## config.mk

```make
export PLATFORM = ihp-sg13g2
export DESIGN_NAME = digi_ota_array_flat
export DESIGN_NICKNAME = d
export VERILOG_FILES = /design/src/rtl/digi_ota_array_if.sv /design/src/rtl/digi_ota_array.sv /design/src/flat_wrapper.sv
export SDC_FILE = /design/constraint.sdc
export NUM_CORES = 1
export LEC_CHECK = 0
export BUFFER_PORTS_ARGS = -buffer_cell sg13g2_buf_4
export CAP_MARGIN = 20
export CORE_MARGIN = 24
export CORE_UTILIZATION = 30
export CTS_CLUSTER_DIAMETER = 50
export DETAILED_ROUTE_END_ITERATION = 16
export MAX_ROUTING_LAYER = Metal4
export PLACE_DENSITY = 0.53
export SETUP_SLACK_MARGIN = 0.02
export SLEW_MARGIN = 20
export SYNTH_ARGS = -nofsm -noshare
export SYNTH_HDL_FRONTEND = slang
export SYNTH_SLANG_ARGS = --single-unit
```

## constraint.sdc

```tcl
create_clock -name clk -period 1.26 [get_ports clk]
set_clock_uncertainty 0.2 [all_clocks]
set_input_delay 0.063 -clock clk [delete_from_list [all_inputs] [get_ports clk]]
set_output_delay 0.063 -clock clk [all_outputs]
set_load 0.005 [all_outputs]
```

## src/rtl/digi_ota_array_if.sv

```systemverilog
// Bus bundle for digi_ota_array: global enable, per-channel input pairs,
// and the per-channel registered outputs.
//
// Signalling semantics: there is no valid/ready handshake on this bus.
// The inputs are level signals. vip/vin may change at any time with no
// relation to clk, and they are synchronized inside the slave. ena is
// sampled directly on each rising edge. out/oe/sat are registered levels
// that the slave updates only on rising edges or on reset.
interface digi_ota_array_if #(
  parameter int CHANNELS = 2
);
  logic                ena;
  logic [CHANNELS-1:0] vip;
  logic [CHANNELS-1:0] vin;
  logic [CHANNELS-1:0] out;
  logic [CHANNELS-1:0] oe;
  logic [CHANNELS-1:0] sat;

  modport master (
    output ena, vip, vin,
    input  out, oe, sat
  );

  modport slave (
    input  ena, vip, vin,
    output out, oe, sat
  );
endinterface

```

## src/rtl/digi_ota_array.sv

```systemverilog
// digi_ota_array: multi-channel clocked digital OTA.
// Each channel synchronizes its vip/vin pair and integrates the
// differential drive into a saturating accumulator. The accumulator stands
// in for the load capacitor. A comparator turns the accumulator level into
// a logic output.
// Optional feature macro: DIGI_OTA_HYST_EN selects a hysteresis comparator
// with thresholds at 1/4 and 3/4 of full scale. When it is undefined, the
// comparator uses a single threshold at mid-scale.
module digi_ota_array #(
  parameter int CHANNELS = 2,
  parameter int ACC_W    = 4,
  parameter int STEP     = 1
) (
  input logic             clk,
  input logic             rst_n,
  digi_ota_array_if.slave bus
);

  // The extended-width copies let the sums be formed one bit wider than
  // the accumulator, so overflow and borrow are visible and never wrap.
  localparam logic [ACC_W:0]   MAX_X = (ACC_W+1)'((2**ACC_W) - 1);
  localparam logic [ACC_W:0]   STEP_X = (ACC_W+1)'(STEP);
  localparam logic [ACC_W-1:0] MAX_V = ACC_W'((2**ACC_W) - 1);
  localparam logic [ACC_W-1:0] RST_V = ACC_W'((2**(ACC_W-1)) - 1);
`ifdef DIGI_OTA_HYST_EN
  localparam logic [ACC_W-1:0] LO_V  = ACC_W'(2**(ACC_W-2));
  localparam logic [ACC_W-1:0] HI_V  = ACC_W'(3 * (2**(ACC_W-2)));
`else
  localparam logic [ACC_W-1:0] MID_V = ACC_W'(2**(ACC_W-1));
`endif

  logic [CHANNELS-1:0]            p_s1, p_s2, n_s1, n_s2;
  logic [CHANNELS-1:0][ACC_W-1:0] acc, acc_next;
  logic [CHANNELS-1:0][ACC_W:0]   up_sum, dn_sum;
  logic [CHANNELS-1:0]            out_q, oe_q, sat_q;
  logic [CHANNELS-1:0]            out_next, oe_next, sat_next;

  assign bus.out = out_q;
  assign bus.oe  = oe_q;
  assign bus.sat = sat_q;

  // Two-flop synchronizers for the asynchronous input pairs. These run
  // even while ena is low.
  always_ff @(posedge clk or negedge rst_n) begin
    if (!rst_n) begin
      p_s1 <= '0;
      p_s2 <= '0;
      n_s1 <= '0;
      n_s2 <= '0;
    end else begin
      p_s1 <= bus.vip;
      p_s2 <= p_s1;
      n_s1 <= bus.vin;
      n_s2 <= n_s1;
    end
  end

  // Next-state logic for each channel: saturating integration,
  // drive-enable, saturation flag and comparator.
  always_comb begin
    acc_next = acc;
    up_sum   = '0;
    dn_sum   = '0;
    oe_next  = '0;
    sat_next = '0;
    out_next = out_q;
    for (int ch = 0; ch < CHANNELS; ch++) begin
      up_sum[ch] = {1'b0, acc[ch]} + STEP_X;
      dn_sum[ch] = {1'b0, acc[ch]} - STEP_X;
      if (bus.ena && p_s2[ch] && !n_s2[ch]) begin
        acc_next[ch] = (up_sum[ch] > MAX_X) ? MAX_V : up_sum[ch][ACC_W-1:0];
      end else if (bus.ena && !p_s2[ch] && n_s2[ch]) begin
        // A set top bit means the subtraction borrowed, so clamp to zero.
        acc_next[ch] = dn_sum[ch][ACC_W] ? '0 : dn_sum[ch][ACC_W-1:0];
      end
      oe_next[ch]  = bus.ena & (p_s2[ch] ^ n_s2[ch]);
      sat_next[ch] = (acc_next[ch] == '0) || (acc_next[ch] == MAX_V);
      if (bus.ena) begin
`ifdef DIGI_OTA_HYST_EN
        if (acc_next[ch] >= HI_V) begin
          out_next[ch] = 1'b1;
        end else if (acc_next[ch] <= LO_V) begin
          out_next[ch] = 1'b0;
        end
`else
        out_next[ch] = (acc_next[ch] >= MID_V);
`endif
      end
    end
  end

  // Accumulator and output registers. They update together, so out has
  // the same latency as acc.
  always_ff @(posedge clk or negedge rst_n) begin
    if (!rst_n) begin
      acc   <= {CHANNELS{RST_V}};
      out_q <= '0;
      oe_q  <= '0;
      sat_q <= '0;
    end else begin
      acc   <= acc_next;
      out_q <= out_next;
      oe_q  <= oe_next;
      sat_q <= sat_next;
    end
  end

endmodule

```

## src/flat_wrapper.sv

```systemverilog
// flat-port wrapper written by rule: the top's interface ports become plain ports
module digi_ota_array_flat 
#(
  parameter int CHANNELS = 2,
  parameter int ACC_W    = 4,
  parameter int STEP     = 1
)
  (clk, rst_n, bus_ena, bus_vip, bus_vin, bus_out, bus_oe, bus_sat);
  digi_ota_array_if #(.CHANNELS(CHANNELS)) bus_i ();
  input logic clk;
  input logic rst_n;
  input wire logic [$bits(bus_i.ena)-1:0] bus_ena;
  input wire logic [$bits(bus_i.vip)-1:0] bus_vip;
  input wire logic [$bits(bus_i.vin)-1:0] bus_vin;
  output wire logic [$bits(bus_i.out)-1:0] bus_out;
  output wire logic [$bits(bus_i.oe)-1:0] bus_oe;
  output wire logic [$bits(bus_i.sat)-1:0] bus_sat;
  assign bus_i.ena = bus_ena;
  assign bus_i.vip = bus_vip;
  assign bus_i.vin = bus_vin;
  assign bus_out = bus_i.out;
  assign bus_oe = bus_i.oe;
  assign bus_sat = bus_i.sat;
  digi_ota_array #(.CHANNELS(CHANNELS), .ACC_W(ACC_W), .STEP(STEP)) u_core (.clk(clk), .rst_n(rst_n), .bus(bus_i));
endmodule
```

==> results of run 1 <==
cell families after synthesis:
group                  synth area share (%)
AOI/OAI and AO/OA                      12.9
buffers and inverters                  7.12
DFF                                    53.6
muxes                                  1.80
and+or+nand+nor                        24.6
metal layers:
| layer | up-vias | wire length, um | GRT usage [%] |
|---|---|---|---|
| Metal1 | 475 | - | - |
| Metal2 | 379 | 1630 | 6.60 |
| Metal3 | 34 | 1220 | 3.83 |
| Metal4 | 0 | 132 | 0 |
| Metal5 | - | 0 | - |
final timing paths:
path	startpoint	end	slack (ns)	depth (start not counted)
worst max-delay path	bus_ena	u_core.bus.sat[1]	0.09	7
worst min-delay path	u_core.bus.out[1]	u_core.bus.out[1]	0.10	2
worst max register to register	u_core.n_s2[1]	u_core.acc[7]	0.19	4
worst min register to register	u_core.bus.out[1]	u_core.bus.out[1]	0.10	2
max in group asynchronous	rst_n	u_core.bus.out[1]	0.32	3
min in group asynchronous	rst_n	u_core.acc[0]	0.25	2
synthesized netlist by cell type, drive strengths merged:
cell type  instances
dfrbpq            22
o21ai             13
nor2              10
nand2              9
a21oi              7
inv                7
nor3               7
buf                6
nand2b             5
a22oi              3
and2               3
nand3              3
nand3b             3
nand4              3
or2                3
a21o               2
mux2               2
nor2b              2
a221oi             1
and3               1
and4               1
or3                1
stage by stage:
| stage | worst slack [ns] | cell area (sq um) | hold WS, ns |
|---|---|---|---|
| after detailed placement | 0.186 | 2150 | -0.0449 |
| after global placement | 0.209 | 2150 | -0.0451 |
| final | 0.0902 | 2400 | 0.104 |
| after CTS | 0.0552 | 2400 | 0.113 |
| after global routing | 0.0397 | 2400 | 0.128 |
| after floorplan | 0.277 | 2010 | -0.105 |
layout make-up:
type | instances | area share (%)
Sequential cell | 22 | 44.9
Multi-Input combinational cell | 79 | 33.0
Timing Repair Buffer | 31 | 17.0
Clock buffer | 5 | 3.02
Inverter | 7 | 1.66
Clock inverter | 2 | 0.454
flip-flops by register name, indices dropped and copies added (netlist names):
| register | count |
|---|---|
| u_core.bus.oe | 2 |
| u_core.bus.out | 2 |
| u_core.n_s1 | 2 |
| u_core.bus.sat | 2 |
| u_core.acc | 8 |
| u_core.p_s2 | 2 |
| u_core.p_s1 | 2 |
| u_core.n_s2 | 2 |
worst max-delay path: stages:
cell,delay [ns]
sg13g2_dlygate4sd3_1,0.35
sg13g2_buf_4,0.10
sg13g2_buf_2,0.12
sg13g2_inv_2,0.07
sg13g2_o21ai_1,0.11
sg13g2_o21ai_1,0.09
sg13g2_mux2_1,0.14
repair_timing:
action                     4_1_cts  5_1_grt
setup endpoints to repair        0        3
setup buffers                    0        0
gates resized for setup          0        3
hold buffers                    10        0
hold endpoints to repair        17        0
power groups by stage:
stage	clock, uW	combinational, uW	sequential, uW
global placement	0	342	1160
detailed placement	0	345	1170
global route	340	415	1170
finish	302	366	1150
floorplan	0	281	1140
CTS	314	366	1150
==> out/results.txt, run 1 <==
Combinational logic is responsible for 20.1% of the overall power. The standby leakage power is 0.269 uW. The width of the die is 130 um. The library cell used most frequently in the layout, excluding fill and tap cells, is sg13g2_dfrbpq_1.

In this run the power density over the cells is 759 nW/um^2. Type of destination of the critical path: a flop. The flow inserted 0 tap cells. The Yosys warning count came out at 1. The logs give 855 MHz for the top achievable clock speed and 0 for the max-fanout violation count.

The core region is 6480 sq um. The cell accounting for the most synthesized area was sg13g2_dfrbpq_1. The relative slew slack was 90.5%; the mean number of vias per cell was 6.08. For the worst-skew pair, the clock arrives at the later sink with an insertion delay of 0.19 ns. The tools report the gate count after technology mapping as 114.

The final count of pins violating max slew is 0, and the cell internal power dissipation is 1410 uW. The first routing iteration left 57 violations. After filler insertion, the fill cell instance count of the layout stands at 415. The run gives 842 as the via count of the first global-routing pass.

Summed over all failing endpoints, the final setup total negative slack is 0 ns. The buffer levels on the longest clock path was 2; the post-route clock period utilization was 92.8%. For the effective utilization at floorplan, the log shows 31.1%.

In the final layout, flip-flops and latches occupy 1080 sq um. Final layout net count: 153. The count of port buffers added during placement came out at 12. Sorting the synthesized cells by area gives the leading types as sg13g2_dfrbpq_1 54%, sg13g2_o21ai_1 5.9%, sg13g2_nand2_1 3.2%. In this run, placement finished with an instance count of 129. In the final layout, the share of cells above drive strength 1 is 19.9%. The minimum clock period is 1.17 ns. At the end of routability-driven placement, the weighted congestion stood at 0.562. The sequential share of the synthesized area is 53.6%, and the post-synthesis area per instance is 17.7 sq um. The logs give 4.96 mm for the global-route wire length before repair and 146 for the number of standard cells in the final layout excluding fillers. For the endpoint required time on the critical path, the log shows 1.14 ns. The top fanout value on the critical path was 8. Summed over all nets, the switching power comes to 407 uW.

The tools report the count of endpoints failing setup in the final report as 0. Dividing the detail-routed wire length by the instance count gives 20.5 um. Registers are responsible for 63.3% of the overall power. The run gives 0 as the count of inserted antenna diode cells.

Across the run, the number of max-cap violations was 0. The top-level port count is 13. The tools report the count of final hold-check violations as 0. For the number of clock sinks, the log shows 22. After legalization and detailed placement, the total HPWL measured 2.23 mm. The synthesized net count is 121. Leaving out fill and tap cells, the most frequent cells in the layout are 22 x sg13g2_dfrbpq_1, 17 x sg13g2_buf_4, 13 x sg13g2_o21ai_1. The run gives 1820 uW as the power after layout.

The worst setup path is of the primary input to flop kind. Global routing consumed, over all layers together, 3.51% of the routing resources. The die span in y came out at 130 um.

For the utilization of the core after routing, the log shows 37.1%. The CTS root buffer was sg13g2_buf_4. Summed over all layers, the routed wires come to 2.99 mm. Synthesis inferred 22 register bits. STA classifies the critical path startpoint as a primary input. The logs give 0 for the overflow left after global routing and 2010 sq um for the post-synthesis cell area. The count of different cell masters after synthesis is 27. The portion of total power attributed to the clock network is 16.6%, and the actual transition at the worst max-transition pin is 0.239 ns.

The final route contains 888 vias. The fraction of synthesized cell area taken by the top area cell type was 53.6%. The floorplan has 21 rows. The clock tree synthesis step divided the H-tree into 2 levels. Net switching is 22.3% of the power. The number of routed nets with antenna violations is 0. The total DRC errors in the routed layout was 0. The flow ran to the end, and the final reports show no timing, DRC or antenna violations. The count of TritonRoute iterations in the first routing pass is 4, and the clock transition time at the flip-flop clock pins of the worst setup and hold paths is 0.04 ns. At the worst endpoint, the arrival time is 1.05 ns. IR analysis of the VDD net gives a maximum drop of 2150 uV. Setup repair after global routing left no endpoint under its margin. Floorplan die area: 16900 sq um. The multi-input gate area in the final layout was 791 sq um. For the number of antenna violations at the first check in global routing, the log shows 0. The min-delay analysis places its worst path in the category flop to flop. Entering global routing, the biggest net connects 9 pins. TritonCTS built the clock tree. TritonCTS created 5 clock buffers.

The area added between synthesis and finish is 19.3%.
Note: power is estimated with default switching activity, not from simulation.
==> run 2, diff against run 1 <==
--- a/config.mk
+++ b/config.mk
@@ -13,7 +13,7 @@
 export DETAILED_ROUTE_END_ITERATION = 16
 export MAX_ROUTING_LAYER = Metal4
 export PLACE_DENSITY = 0.53
-export SETUP_SLACK_MARGIN = 0.02
+export SETUP_SLACK_MARGIN = 0.4
 export SLEW_MARGIN = 20
 export SYNTH_ARGS = -nofsm -noshare
 export SYNTH_HDL_FRONTEND = slang
==> run 2 against run 1 <==
Compared with the run above: the flow now finishes with violations (hold timing); largest power group unchanged; first-iteration DRC count up 14%; sequential power about the same; global-route usage up 0.66 points; critical endpoint is now u_core.acc[6]; power up 7.0%; final area up 9.0%; non-clock buffer count up 13; sequential cell count unchanged.
==> out/results.txt, run 2 (synthesis results as in run 1) <==
After filler insertion, the fill cell instance count of the layout stands at 401. The global-route wire length before repair came out at 5.72 mm. The utilization of the core after routing was 40.4%. The startpoint kind of the worst setup timing path was a flop. CTS saw 22 sinks. At the end of routability-driven placement, the weighted congestion stood at 0.575.

Highest-delay cell along the critical path: sg13g2_dfrbpq_2. The type of destination of the critical path is a flop. In this run the worst hold path is classified as primary input to flop. The register with the most flip-flops in the final layout is u_core.acc. Input and output buffers added on the ports amount to 12. In the final layout, the share of cells above drive strength 1 is 33.8%. Across every metal layer, demand over resource in global routing totals 4.17%. The final hold slack is -0.00828 ns, and the minimum clock period is 1.04 ns. The clock reaches the later pin of the worst-skew pair after 0.19 ns.

Measured along the y axis, the die boundary spans 130 um. The total DRC errors in the routed layout came out at 0. Measured along the x axis, the die boundary spans 130 um.

The first TritonRoute pass finished after 4 iterations. The cell internal power dissipation was 1490 uW. In this run, the combinational gates consume 23.7% of the power. The floorplan die area is 16900 sq um, and the number of violations reported at the end of detailed-routing iteration 0 is 65.

The overflow left after global routing is 0, and the post-route clock period utilization is 82.8%. The worst hold path begins at bus_ena. Summed over all nets, the switching power comes to 455 uW. The final count of pins violating max slew came out at 0. In the layout the commonest cells are 20 x sg13g2_buf_4, 18 x sg13g2_buf_1, 15 x sg13g2_dfrbpq_1. Prior to clock tree synthesis, the placed netlist has a worst setup slack of 0.133 ns. The detailed placement HPWL came out at 2.44 mm. The number of clock buffers added by TritonCTS is 5.

The final reports fail on hold timing. The clock tree synthesis step divided the H-tree into 2 levels. The max-fanout violation count was 0; the count of endpoints failing setup in the final report was 0. TritonCTS built the clock tree.

The count of final hold-check violations was 3. The power density of the placed cells came out at 745 nW/um^2. Of the total power, the share spent switching nets is 23.3%. The worst path meets setup with 0.217 ns of slack. The floorplan step defined a core boundary enclosing 6480 sq um. For this block, the routed nets add up to 3.55 mm of wire. The run gives 166 as the final layout net count. The tools report the top-level port count as 13. The number of antenna violations at the first check in global routing is 0. The tools report the peak ir drop on the vdd network as 5670 uV. The beginning of the worst register-to-register path was u_core.n_s2[1]. The detailed-route wire length per cell was 22.2 um.

The area taken by flip-flops and latches is 1090 sq um, and the slack of the worst reg-to-reg path is 0.22 ns. The count of nets left with antenna violations once routing finished came out at 0. Summing all multi-input logic gate instances after layout gives 844 sq um.

Setup repair after global routing could not meet its margin everywhere. At the worst endpoint, the arrival time is 0.92 ns. Of all nets on the critical path, the largest fanout is 5.

Walking the worst path, the cells encountered are nand2b_2, nor2_2, nand3_1, and4_1. Static timing analysis puts the maximum clock frequency at 959 MHz. Max-cap violations in this run came to 0. Counting instances, the worst hold path has a depth of 4. After detailed routing, the number of vias per cell comes to 5.98. The tools report the via count of the first global-routing pass as 919. After clock tree synthesis, the clock-pin slew on the worst setup and hold paths is 0.04 ns. Per report_power, the clock group accounts for 15.9% of the total. The repair_antennas step left the layout with diodes totalling 0.

For the pin with the worst max-slew slack, the measured transition is 0.216 ns. For the worst flop-to-flop path, the logic depth is 4. On the worst path, the slowest cell contributes a delay of 0.20 ns. The number of hold-repair buffers added at the cts stage was 6; the area added between synthesis and finish was 30.0%.

The logs give 60.4% for the share of power burned in registers and 9 for the pin count of the biggest net entering global routing. The register with the most flip-flops in the layout has 8 of them. The CTS root buffer was sg13g2_buf_4. The sink of the worst hold path is u_core.bus.oe[0]. In this run the core area contains 21 standard-cell rows.

The flow ran to the end, but the final reports show violations. The overall via count from detail_route was 957. STA puts the critical path data required time at 1.14 ns. For this design the static power due to leakage is 0.258 uW.

The critical path is of the flop to flop type. Counting along the longest clock path gives a buffer depth of 2. The worst register-to-register path ends at u_core.acc[6]. The initial utilization of the core area, before any placement, comes to 31.1%. The library cell used most frequently in the layout, excluding fill and tap cells, is sg13g2_buf_4. In the final timing run, aggregate negative setup slack is 0 ns. The design received a total of 0 well taps at floorplan. The run gives 91.4% as the relative slew slack.
## run 2: cell count changes in the layout (fill, tap and decap cells not counted), moves of 4 or more
cell / delta
sg13g2_dlygate4sd3_1: -5
sg13g2_dfrbpq_1: -7
sg13g2_buf_8: +4
sg13g2_a21oi_2: +5
sg13g2_buf_1: +12
sg13g2_a21oi_1: -5
sg13g2_dfrbpq_2: +7
## run 2: power groups by stage
stage	registers (uW)	logic [uW]	clock network (uW)
after detailed placement	1170	356	0
final	1180	462	309
after global placement	1160	353	0
after floorplan	1140	282	0
after global routing	1190	507	356
after CTS	1170	431	324
## run 2: metrics by stage
stage	hold slack (ns)	area, sq um	power, uW	cells
3_3_place_gp	-0.0450	2170	1520	131
3_5_place_dp	-0.0448	2170	1520	131
4_1_cts	-0.0615	2530	1930	155
6_report	-0.00828	2620	1950	160
5_1_grt	-0.00690	2620	2050	160
2_1_floorplan	-0.105	2020	1430	114
## run 2: final cells by class
| cell class | instances | share of cell area (%) |
|---|---|---|
| clock buffer | 6 | 3.05 |
| multi-input combinational | 79 | 32.2 |
| sequential | 22 | 41.7 |
| clock inverter | 2 | 0.416 |
| timing repair buffer | 44 | 21.0 |
| inverter | 7 | 1.60 |
## run 2: routing by layer
layer,vias to the layer above,wire [um],GRT usage (%)
Metal1,499,-,-
Metal2,424,1930,8.15
Metal3,34,1390,4.26
Metal4,0,236,0.0799
Metal5,-,0,-
## run 2: worst max-delay path by stage
stage	from	to	slack, ns	cells past startpoint
detailed placement	bus_ena	u_core.bus.sat[1]	0.13	6
global route	u_core.p_s2[0]	u_core.acc[2]	0.17	5
finish	u_core.n_s2[1]	u_core.acc[6]	0.22	4
floorplan	u_core.acc[4]	u_core.acc[5]	0.29	6
global placement	u_core.n_s2[0]	u_core.acc[1]	0.15	4
CTS	u_core.p_s2[0]	u_core.acc[2]	0.24	5
## run 2: worst max-delay path: cells and delay by family, from the launching register on
kind | cells | cell delay, ns
flip-flops | 1 | 0.20
AND/OR/NAND/NOR | 4 | 0.54
## run 2: timing repair
item / CTS / global route
endpoints found under the setup margin: 13 / 16
pin swaps: 10 / 11
resized for setup: 18 / 12
setup buffers: 10 / 5
endpoints found under the hold margin: 14 / 1
gates cloned: 0 / 0
